$ cat config.mk
export PLATFORM = ihp-sg13g2
export DESIGN_NAME = uart_byte_fifo_flat
export DESIGN_NICKNAME = d
export VERILOG_FILES = /design/src/rtl/uart_pkg.sv /design/src/rtl/uart_byte_fifo_if.sv /design/src/rtl/uart_fifo_mem.sv /design/src/rtl/uart_byte_fifo.sv /design/src/flat_wrapper.sv
export SDC_FILE = /design/constraint.sdc
export NUM_CORES = 1
export LEC_CHECK = 0
export ABC_AREA = 1
export BUFFER_PORTS_ARGS = -buffer_cell sg13g2_buf_2
export CAP_MARGIN = 20
export CORE_UTILIZATION = 40
export CTS_BUF_LIST = sg13g2_buf_4 sg13g2_buf_8
export CTS_CLUSTER_DIAMETER = 50
export DETAILED_ROUTE_END_ITERATION = 8
export HOLD_SLACK_MARGIN = 0.12
export PLACE_DENSITY_LB_ADDON = 0.12
export SETUP_SLACK_MARGIN = 0.4
export SLEW_MARGIN = 15
export SYNTH_ARGS = -nofsm -noshare
export SYNTH_HDL_FRONTEND = slang
export SYNTH_SLANG_ARGS = --single-unit
$ cat constraint.sdc
create_clock -name clock_i -period 1.2 [get_ports clock_i]
set_clock_uncertainty 0.15 [all_clocks]
set_input_delay 0.06 -clock clock_i [delete_from_list [all_inputs] [get_ports clock_i]]
set_output_delay 0.06 -clock clock_i [all_outputs]
set_load 0.02 [all_outputs]
$ cat src/rtl/uart_pkg.sv
// Shared definitions for the UART byte buffer: FSM state types and default sizing.
package uart_pkg;

  localparam int DATA_WIDTH = 8;
  localparam int DEPTH_LOG2 = 4;

  typedef enum logic {
    RX_IDLE,
    RX_WAIT_LOW
  } rx_state_t;

  typedef enum logic [1:0] {
    TX_IDLE,
    TX_WAIT_BUSY,
    TX_WAIT_IDLE
  } tx_state_t;

endpackage

$ cat src/rtl/uart_byte_fifo_if.sv
// Handshake bundle between UartRx, the byte FIFO and UartTx, plus status outputs.
interface uart_byte_fifo_if #(
  parameter int DATA_WIDTH = uart_pkg::DATA_WIDTH,
  parameter int DEPTH_LOG2 = uart_pkg::DEPTH_LOG2
);

  logic [DATA_WIDTH-1:0] rx_data_i;
  logic                  rx_ready_i;
  logic                  rx_clear_ready_o;
  logic [DATA_WIDTH-1:0] tx_data_o;
  logic                  tx_write_o;
  logic                  tx_busy_i;
  logic                  clear_overrun_i;
  logic [DEPTH_LOG2:0]   count_o;
  logic                  empty_o;
  logic                  full_o;
  logic                  overrun_o;

  // The FIFO itself is the slave; the surrounding UART logic is the master.
  modport slave (
    input  rx_data_i, rx_ready_i, tx_busy_i, clear_overrun_i,
    output rx_clear_ready_o, tx_data_o, tx_write_o, count_o, empty_o, full_o, overrun_o
  );

  modport master (
    output rx_data_i, rx_ready_i, tx_busy_i, clear_overrun_i,
    input  rx_clear_ready_o, tx_data_o, tx_write_o, count_o, empty_o, full_o, overrun_o
  );

endinterface

$ cat src/rtl/uart_fifo_mem.sv
// Dual-port storage array: synchronous write, combinational read, no reset.
module uart_fifo_mem #(
  parameter int DATA_WIDTH = uart_pkg::DATA_WIDTH,
  parameter int DEPTH_LOG2 = uart_pkg::DEPTH_LOG2
) (
  input  logic                  clock,
  input  logic                  write_en,
  input  logic [DEPTH_LOG2-1:0] write_addr,
  input  logic [DATA_WIDTH-1:0] write_data,
  input  logic [DEPTH_LOG2-1:0] read_addr,
  output logic [DATA_WIDTH-1:0] read_data
);

  logic [DATA_WIDTH-1:0] mem [2**DEPTH_LOG2];

  always_ff @(posedge clock) begin
    if (write_en) mem[write_addr] <= write_data;
  end

  assign read_data = mem[read_addr];

endmodule

$ cat src/rtl/uart_byte_fifo.sv
// Elastic byte buffer between UartRx and UartTx with fill level and sticky overrun.
module uart_byte_fifo #(
  parameter int DATA_WIDTH   = uart_pkg::DATA_WIDTH,
  parameter int DEPTH_LOG2   = uart_pkg::DEPTH_LOG2,
  parameter int BUSY_TIMEOUT = 4
) (
  input logic           clock_i,
  input logic           reset_i,
  uart_byte_fifo_if.slave bus
);
  import uart_pkg::*;

  localparam int DEPTH   = 2**DEPTH_LOG2;
  localparam int TIMER_W = (BUSY_TIMEOUT > 1) ? $clog2(BUSY_TIMEOUT) : 1;
  localparam logic [DEPTH_LOG2-1:0] PTR_ONE      = 1;
  localparam logic [DEPTH_LOG2:0]   CNT_ONE      = 1;
  localparam logic [DEPTH_LOG2:0]   CNT_FULL     = (DEPTH_LOG2+1)'(DEPTH);
  localparam logic [TIMER_W-1:0]    TIMER_ONE    = 1;
  localparam logic [TIMER_W-1:0]    TIMEOUT_LAST = TIMER_W'(BUSY_TIMEOUT - 1);

  rx_state_t             rx_state;
  tx_state_t             tx_state;
  logic [DEPTH_LOG2-1:0] wr_ptr;
  logic [DEPTH_LOG2-1:0] rd_ptr;
  logic [DEPTH_LOG2:0]   count;
  logic [TIMER_W-1:0]    timer;
  logic [DATA_WIDTH-1:0] head;
  logic [DATA_WIDTH-1:0] tx_data;
  logic                  tx_write;
  logic                  clear_ready;
  logic                  overrun;
  logic                  empty;
  logic                  full;
  logic                  rx_take;
  logic                  pop;
  logic                  push;
  logic                  drop;

  assign empty   = (count == '0);
  assign full    = (count == CNT_FULL);
  assign rx_take = (rx_state == RX_IDLE) && bus.rx_ready_i;
  assign pop     = (tx_state == TX_IDLE) && !empty && !bus.tx_busy_i;
  // A pop in the same cycle frees a slot, so a full FIFO still accepts the push.
  assign push    = rx_take && (!full || pop);
  assign drop    = rx_take && !push;

  uart_fifo_mem #(.DATA_WIDTH(DATA_WIDTH), .DEPTH_LOG2(DEPTH_LOG2)) mem_inst (
    .clock      (clock_i),
    .write_en   (push),
    .write_addr (wr_ptr),
    .write_data (bus.rx_data_i),
    .read_addr  (rd_ptr),
    .read_data  (head)
  );

  always_ff @(posedge clock_i or negedge reset_i) begin
    if (!reset_i) begin
      wr_ptr  <= '0;
      rd_ptr  <= '0;
      count   <= '0;
      overrun <= 1'b0;
    end else begin
      if (push) wr_ptr <= wr_ptr + PTR_ONE;
      if (pop)  rd_ptr <= rd_ptr + PTR_ONE;
      case ({push, pop})
        2'b10:   count <= count + CNT_ONE;
        2'b01:   count <= count - CNT_ONE;
        default: count <= count;
      endcase
      if (drop) overrun <= 1'b1;
      else if (bus.clear_overrun_i) overrun <= 1'b0;
    end
  end

  // One push per ready episode: wait for ready to fall before accepting again.
  always_ff @(posedge clock_i or negedge reset_i) begin
    if (!reset_i) begin
      rx_state    <= RX_IDLE;
      clear_ready <= 1'b0;
    end else begin
      clear_ready <= rx_take;
      case (rx_state)
        RX_IDLE:     if (bus.rx_ready_i) rx_state <= RX_WAIT_LOW;
        RX_WAIT_LOW: if (!bus.rx_ready_i) rx_state <= RX_IDLE;
        default:     rx_state <= RX_IDLE;
      endcase
    end
  end

  always_ff @(posedge clock_i or negedge reset_i) begin
    if (!reset_i) begin
      tx_state <= TX_IDLE;
      tx_write <= 1'b0;
      tx_data  <= '0;
      timer    <= '0;
    end else begin
      tx_write <= pop;
      if (pop) tx_data <= head;
      case (tx_state)
        TX_IDLE: begin
          if (pop) begin
            tx_state <= TX_WAIT_BUSY;
            timer    <= '0;
          end
        end
        // A transmitter that never raises busy is assumed to have taken the byte.
        TX_WAIT_BUSY: begin
          if (bus.tx_busy_i) tx_state <= TX_WAIT_IDLE;
          else if (timer == TIMEOUT_LAST) tx_state <= TX_IDLE;
          else timer <= timer + TIMER_ONE;
        end
        TX_WAIT_IDLE: if (!bus.tx_busy_i) tx_state <= TX_IDLE;
        default:      tx_state <= TX_IDLE;
      endcase
    end
  end

  assign bus.rx_clear_ready_o = clear_ready;
  assign bus.tx_data_o        = tx_data;
  assign bus.tx_write_o       = tx_write;
  assign bus.count_o          = count;
  assign bus.empty_o          = empty;
  assign bus.full_o           = full;
  assign bus.overrun_o        = overrun;

endmodule
$ cat src/flat_wrapper.sv
// flat-port wrapper written by rule: the top's interface ports become plain ports
module uart_byte_fifo_flat import uart_pkg::*;
#(
  parameter int DATA_WIDTH   = uart_pkg::DATA_WIDTH,
  parameter int DEPTH_LOG2   = uart_pkg::DEPTH_LOG2,
  parameter int BUSY_TIMEOUT = 4
)
  (clock_i, reset_i, bus_rx_data_i, bus_rx_ready_i, bus_tx_busy_i, bus_clear_overrun_i, bus_rx_clear_ready_o, bus_tx_data_o, bus_tx_write_o, bus_count_o, bus_empty_o, bus_full_o, bus_overrun_o);
  uart_byte_fifo_if #(.DATA_WIDTH(DATA_WIDTH), .DEPTH_LOG2(DEPTH_LOG2)) bus_i ();
  input logic clock_i;
  input logic reset_i;
  input wire logic [$bits(bus_i.rx_data_i)-1:0] bus_rx_data_i;
  input wire logic [$bits(bus_i.rx_ready_i)-1:0] bus_rx_ready_i;
  input wire logic [$bits(bus_i.tx_busy_i)-1:0] bus_tx_busy_i;
  input wire logic [$bits(bus_i.clear_overrun_i)-1:0] bus_clear_overrun_i;
  output wire logic [$bits(bus_i.rx_clear_ready_o)-1:0] bus_rx_clear_ready_o;
  output wire logic [$bits(bus_i.tx_data_o)-1:0] bus_tx_data_o;
  output wire logic [$bits(bus_i.tx_write_o)-1:0] bus_tx_write_o;
  output wire logic [$bits(bus_i.count_o)-1:0] bus_count_o;
  output wire logic [$bits(bus_i.empty_o)-1:0] bus_empty_o;
  output wire logic [$bits(bus_i.full_o)-1:0] bus_full_o;
  output wire logic [$bits(bus_i.overrun_o)-1:0] bus_overrun_o;
  assign bus_i.rx_data_i = bus_rx_data_i;
  assign bus_i.rx_ready_i = bus_rx_ready_i;
  assign bus_i.tx_busy_i = bus_tx_busy_i;
  assign bus_i.clear_overrun_i = bus_clear_overrun_i;
  assign bus_rx_clear_ready_o = bus_i.rx_clear_ready_o;
  assign bus_tx_data_o = bus_i.tx_data_o;
  assign bus_tx_write_o = bus_i.tx_write_o;
  assign bus_count_o = bus_i.count_o;
  assign bus_empty_o = bus_i.empty_o;
  assign bus_full_o = bus_i.full_o;
  assign bus_overrun_o = bus_i.overrun_o;
  uart_byte_fifo #(.DATA_WIDTH(DATA_WIDTH), .DEPTH_LOG2(DEPTH_LOG2), .BUSY_TIMEOUT(BUSY_TIMEOUT)) u_core (.clock_i(clock_i), .reset_i(reset_i), .bus(bus_i));
endmodule
# == Yosys cells after proc, flatten, opt, wreduce, memory -nomap -nowiden ==
# Memories as Yosys holds them, arrays and structs flattened. A register that Yosys moved wholly into a read port is not among the register bits.
# Cells that the tools add are included.
# totals
out_inout_bits,18
n_memories,1
latchBits,0
ramBits,128
in_bits,13
regBits,21
elab_cells,60
romBits,0
# classes
n_lt_le_gt_ge,0
n_eq_ne,11
n_mux,15
div_mod_pow,0
multipliers,0
n_bitwise,1
addsub,5
shift,0
n_reduce_logical,18
# memory_table
name,depth,width,rd,rd_clocked_by_memory_dff,write_ports,line,source
u_core.mem_inst.mem,16,8,1,1,1,uart_fifo_mem.sv:14,logic [DATA_WIDTH-1:0] mem [2**DEPTH_LOG2];
# op_table
op,n
$mux W2,7
$pmux W5 S2,1
$add A4 B1 Y4 const B,2
$eq A2 B2 Y1 const B,3
$ne A2 B2 Y1 const B,3
$pmux W2 S3,1
$reduce_bool A2 Y1,3
$add A5 B1 Y5 const B,1
$eq A5 B5 Y1 const B,1
$logic_and A1 B1 Y1,5
$logic_not A1 Y1,5
$logic_not A5 Y1,1
$mux W1,5
$sub A5 B1 Y5 const B,1
$eq A2 B1 Y1 const B,2
$pmux W2 S2,1
$reduce_and A4 Y1,1
$ne A3 B2 Y1 const B,1
$reduce_and A3 Y1,1
$add A2 B1 Y2 const B,1
$logic_not A2 Y1,1
$ne A2 B1 Y1 const B,1
$logic_or A1 B1 Y1,1
$not A1 Y1,1

# == Longest topological paths before layout ==
# logic_depth
ltp_word,9
depth_mapped,11
mapped_depth_nobuf,10

# == Cells and area by module ==
# Synthesis repeated with hierarchy kept, for this count alone.
# hier_totals
hier_cells,886
hier_area_um2,13990.8
# modules_own_cells
mod,seq_area_each_um2,instances,area_per_inst_um2,cells_per_inst
uart_fifo_mem,6270.6,1,11644.8,764
uart_byte_fifo,1420.7,1,2345.9,122

# == Least setup slack after synthesis ==
# Ideal clock, no wire load.
# synth_path
kind,register to register
startpoint,register u_core.count[0] (netlist: u_core.bus.count_o[0])
endpoint,memory u_core.mem_inst.mem[7][7]
t_arrival_ns,1.112
n_path_buf,1
required_time_ns,0.924
period_less_slack_ns,1.388
slack_ns,-0.188
path_stages_with_launch,12
setup_ns,0.126
cell_sequence,dfrbpq_1 nor2_1 and3_2 nand2b_2 nand2_2 nor2_2 nand2_2 inv_4 nand2_2 buf_8 nand2_1 o21ai_1
# synth_via
word_cells_on_any_way,10
cone_classes,eq/ne: 1; mux: 2; reduce/logical: 7
# synth_lines
item,line,source
from (decl),uart_byte_fifo.sv:25,logic [DEPTH_LOG2:0] count;
from (signal assigned),uart_byte_fifo.sv:66,2'b10: count <= count + CNT_ONE;
from (signal assigned),uart_byte_fifo.sv:67,2'b01: count <= count - CNT_ONE;
from (signal assigned),uart_byte_fifo.sv:68,default: count <= count;
$eq A5 B5 Y1,uart_byte_fifo.sv:40,assign full = (count == CNT_FULL);
net bus_full_o,flat_wrapper.sv:21,output wire logic [$bits(bus_i.full_o)-1:0] bus_full_o;
$logic_not A1 Y1,uart_byte_fifo.sv:44,assign push = rx_take && (!full || pop);
$logic_or A1 B1 Y1,uart_byte_fifo.sv:44,
$logic_and A1 B1 Y1,uart_byte_fifo.sv:44,
$mux W1,uart_fifo_mem.sv:17,if (write_en) mem[write_addr] <= write_data;
$mux W1 (implied by the code),uart_fifo_mem.sv:17,
to (decl),uart_fifo_mem.sv:14,
# The timed path passes the listed nets, and every way through them passes these cells.

# == Worst setup path after layout ==
# layout_path
startpoint,register u_core.count[1] (netlist: u_core.bus.count_o[1])
endpoint,register u_core.count[4] (netlist: u_core.bus.count_o[4])
# layout_via
elab_chain_len,8
word_cells_on_any_way,14
cone_classes,add/sub: 2; eq/ne: 3; mux: 1; reduce/logical: 8
# layout_rtl
item,line,source
$logic_not A5 Y1,uart_byte_fifo.sv:39,assign empty = (count == '0);
$logic_not A1 Y1,uart_byte_fifo.sv:42,assign pop = (tx_state == TX_IDLE) && !empty && !bus.tx_busy_i;
$logic_and A1 B1 Y1 (2 in series),uart_byte_fifo.sv:42,
$logic_or A1 B1 Y1,uart_byte_fifo.sv:44,
$logic_and A1 B1 Y1,uart_byte_fifo.sv:44,
$eq A2 B1 Y1 / $eq A2 B2 Y1 (equally long branches),uart_byte_fifo.sv:65,"case ({push, pop})"
$pmux W5 S2 / $reduce_bool A2 Y1 (equally long branches),n/a,
# Several ways; a longest one is shown, not always the timed one.
# A chain may end at the register's enable or synchronous reset.

==> results.txt <==
----------------------------------------------------
[Timing]
  Slew at the pin with the worst max-slew slack ... 0.280 ns
  Final Cycle Share ... 120%
  Count of endpoints failing setup in the final report ... 150
  Total count of hold-check failures in the final report ... 0
  Slew headroom ... 88.8%
  Final-report max-slew violation count ... 0
  Number of max-fanout violations in the final report ... 1
  Worst path setup slack after routing ... -0.235 ns
  RSZ-0062 raised after global routing ... true
  Shortest clock period the worst path allows after layout ... 1.43 ns
  Setup TNS Final ... -17.82 ns
  Highest attainable clock frequency ... 0.697 GHz

[Die]
  Die Area ... 47800 um2
  Starting utilization of the core area ... 40.5%
  Core ar. ... 33300 um2
  I/O Pins ... 31
  Number of tapcells ... 0
  Die boundary width ... 219 um
  Vert. Die Dim ... 219 um
  FP Rows ... 48

[Placement]
  Hpwl dp ... 20600 um
  Final weighted congestion of routability-driven global placement ... 0.453
  Number of input and output port buffers inserted ... 30
  Total cell area at the placement stage ... 15800 um2

[Status]
  Failing checks ... max-fanout violations, negative setup slack
  Outcome ... complete, but fails checks

[Clock network]
  Largest buffer count on any clock path ... 3
  Total CTS buffers ... 49
  Library cell used as clock root buffer ... buf_8
  Clock transition at path regs ... 0.03 ns
  Source-to-sink clock delay at the later pin of the worst-skew pair ... 0.30 ns
  Deepest level of the CTS H-tree ... 5
  Clock tree from TritonCTS ... done
  # hold bufs at CTS ... 10
  Clock Sinks ... 157

[Power]
  Portion of total power attributed to sequential cells ... 48.7%
  Leakage power ... 1.04 uW
  Worst IR Drop VDD ... 22.1 mV
  Total power divided by cell area ... 1240 nW/um2
  Switching part of the total ... 26.1%
  Power after layout ... 23200 uW
  Net Sw Power ... 6070 uW
  Share of power burned in combinational logic ... 31.5%
  Internal power ... 17200 uW
  Clk network pwr share ... 19.8%

[Synth]
  Most instantiated library cell after synthesis ... dfrbpq_1
  Synthesized instance count ... 795
  Area leader, netlist ... dfrbpq_1
  Number of synthesis warnings ... 1
  Post-synthesis cell area ... 13500 um2
  Sequential share of the synthesized area ... 57.0%
  Area share of the largest cell type after synthesis ... 57.0%
  Post-synthesis register bit count ... 157
  Netlist cell types ... 28
  Most used flip-flop cell after synthesis ... dfrbpq_1
  Avg Cell Area, Syn ... 17.0 um2
  Commonest cells post-synth ... dfrbpq_1, o21ai_1, nand2_1, nand3_1, nand2b_1
  Largest cells by area after synthesis ... dfrbpq_1, o21ai_1, nand2_1

[GRT]
  Via count of the first global-routing pass ... 6383
  Total GRT Usage ... 8.04%
  Wire length of the first global-routing pass ... 43500 um
  Maximum number of pins on one net before global-route repair ... 17
  Remaining global-route overflow ... 0
  Initial antenna violation count ... 0

[Worst setup path]
  WS Path Type ... reg2reg
  Most common cell type on the critical path ... nand2_1
  Kind of start point of the critical path ... flip-flop
  Peak per-stage delay on the critical path ... 0.19 ns
  Endpoint arrival time on the critical path ... 1.47 ns
  Cells along the critical path ... nor2_2 -> buf_1 -> nand3_1 -> nand3_1 -> nand2_2 -> a21oi_2 -> nor2b_1 -> a21oi_2 -> nand2_1 -> nand2_1 -> nand2_1
  Critical path capture point type ... flip-flop
  Critical path fanouts, max ... 6
  R2r setup slk ... -0.23 ns
  Critical Path RT ... 1.24 ns
  Critical-path top delay cell ... dfrbpq_2

[Layout]
  Layout cell share with drive strength beyond 1 ... 27.1%
  Final-stage net count ... 1180
  Final core utilization ... 56.1%
  # fillers ... 1849
  Ant. Diodes ... 0
  Layout overhead on the synthesized area ... 38.4%
  Cell area after layout ... 18700 um2

[Job]
  # Max-Cap Violations ... 0

[Worst hold path]
  Type of the most critical hold path ... in2reg

[Drt]
  Remaining routing DRC violations ... 0
  First drt pass iteration count ... 4
  Vias per cell ... 5.36
  Via total after detailed routing ... 6273
  Starting DRT DRC Count ... 280
  DR WL/cell ... 24.6 um
  Detail Route Antenna Nets ... 0
  Aggregate routed wire length ... 28800 um

----------------------------------------------------
-- area by class of cell --
cell class,count,area [um2],share of cell area (%)
multi-input cells,558,5230,28.0
inverters,32,209,1.12
flip-flops and latches,157,7720,41.3
clock buffers,49,1160,6.19
clock inverters,5,27.2,0.146
tie cells,128,929,4.97
repair buffers,241,3400,18.2
-- stage by stage --
step,setup WS (ns),cells,hold WS (ns)
after floorplan,-0.122,922,-0.0578
after global placement,-0.183,1056,0.0144
after detailed placement,-0.168,1056,0.0153
after CTS,-0.158,1150,-0.00311
after global routing,-0.344,1170,0.0340
final,-0.235,1170,0.0150
-- metal layers --
layer   GRT usage (%)  routed length [um]  vias up  part of all wire [%]
Metal2           20.1               15900     2755                    55
Metal3           12.8               12300      100                    43
Metal5              0                  16        -                 0.056
Metal1              -                   -     3416                     -
Metal4         0.0184                 595        2                   2.1
-- timing repair --
action                                  in CTS  in global routing
endpoints found under the setup margin     170                191
setup buffers                               30                 20
hold endpoints to repair                   143                 48
pin swaps                                   23                 23
gates resized for setup                     99                 68
-- critical path, delay by kind of cell (launching register included) --
family                 cells  cell delay [ns]
and+or+nand+nor            8             0.69
AOI/OAI and AO/OA          2             0.20
DFF                        1             0.19
buffers and inverters      1             0.09
-- path summary, 6_finish.rpt --
path,startpoint,endpoint,cells after the start
worst max-delay path,u_core.bus.count_o[1],u_core.bus.count_o[4],11
worst min-delay path,bus_tx_busy_i,u_core.bus.overrun_o,5
worst max register to register,u_core.bus.count_o[1],u_core.bus.count_o[4],11
worst min register to register,u_core.mem_inst.mem[8][6],u_core.mem_inst.mem[8][6],2
max in group asynchronous,reset_i,u_core.bus.tx_data_o[4],3
min in group asynchronous,reset_i,u_core.bus.count_o[4],2
-- logic make-up after synthesis --
group | share of synthesized area, %
xor+xnor | 0.861
simple gates | 22.4
buf+inv | 5.81
other cells | 0.0538
compound gates | 13.9
flops | 57.0
-- power groups by stage --
stage | registers [uW] | clock network (uW) | logic [uW]
floorplan | 11100 | 0 | 3900
global placement | 11300 | 0 | 5690
detailed placement | 11300 | 0 | 5760
CTS | 11300 | 4670 | 6830
global route | 11500 | 4920 | 8070
finish | 11300 | 4610 | 7310
-- state kept, by name, indices dropped and copies added, names as in the netlist, 2 cells and up --
| signal | count |
|---|---|
| u_core.mem_inst.mem | 128 |
| u_core.bus.tx_data_o | 8 |
| u_core.bus.count_o | 5 |
| u_core.rd_ptr | 4 |
| u_core.wr_ptr | 4 |
| u_core.timer | 2 |
| u_core.tx_state | 2 |
-- placed cells by master (no fill, tap or decap) --
| master | n |
|---|---|
| a21oi_1 | 22 |
| a21oi_2 | 14 |
| and3_2 | 1 |
| nor3_2 | 5 |
| nand2b_1 | 57 |
| inv_1 | 28 |
| nor2b_2 | 1 |
| buf_16 | 9 |
| dlygate4sd2_1 | 1 |
| buf_4 | 12 |
| nand2_1 | 108 |
| a221oi_1 | 4 |
| inv_4 | 5 |
| nand3_1 | 73 |
| nor2b_1 | 4 |
| tiehi | 128 |
| buf_2 | 47 |
| a21o_1 | 6 |
| buf_8 | 113 |
| dfrbpq_1 | 140 |
| and2_1 | 1 |
| o21ai_1 | 143 |
| nand2b_2 | 1 |
| a22oi_1 | 10 |
| inv_2 | 4 |
| nor2_2 | 13 |
| nand2_2 | 75 |
| nor2_1 | 12 |
| xnor2_1 | 8 |
| dlygate4sd3_1 | 9 |
| buf_1 | 99 |
| dfrbpq_2 | 17 |
(Power assumes the default switching activity.)
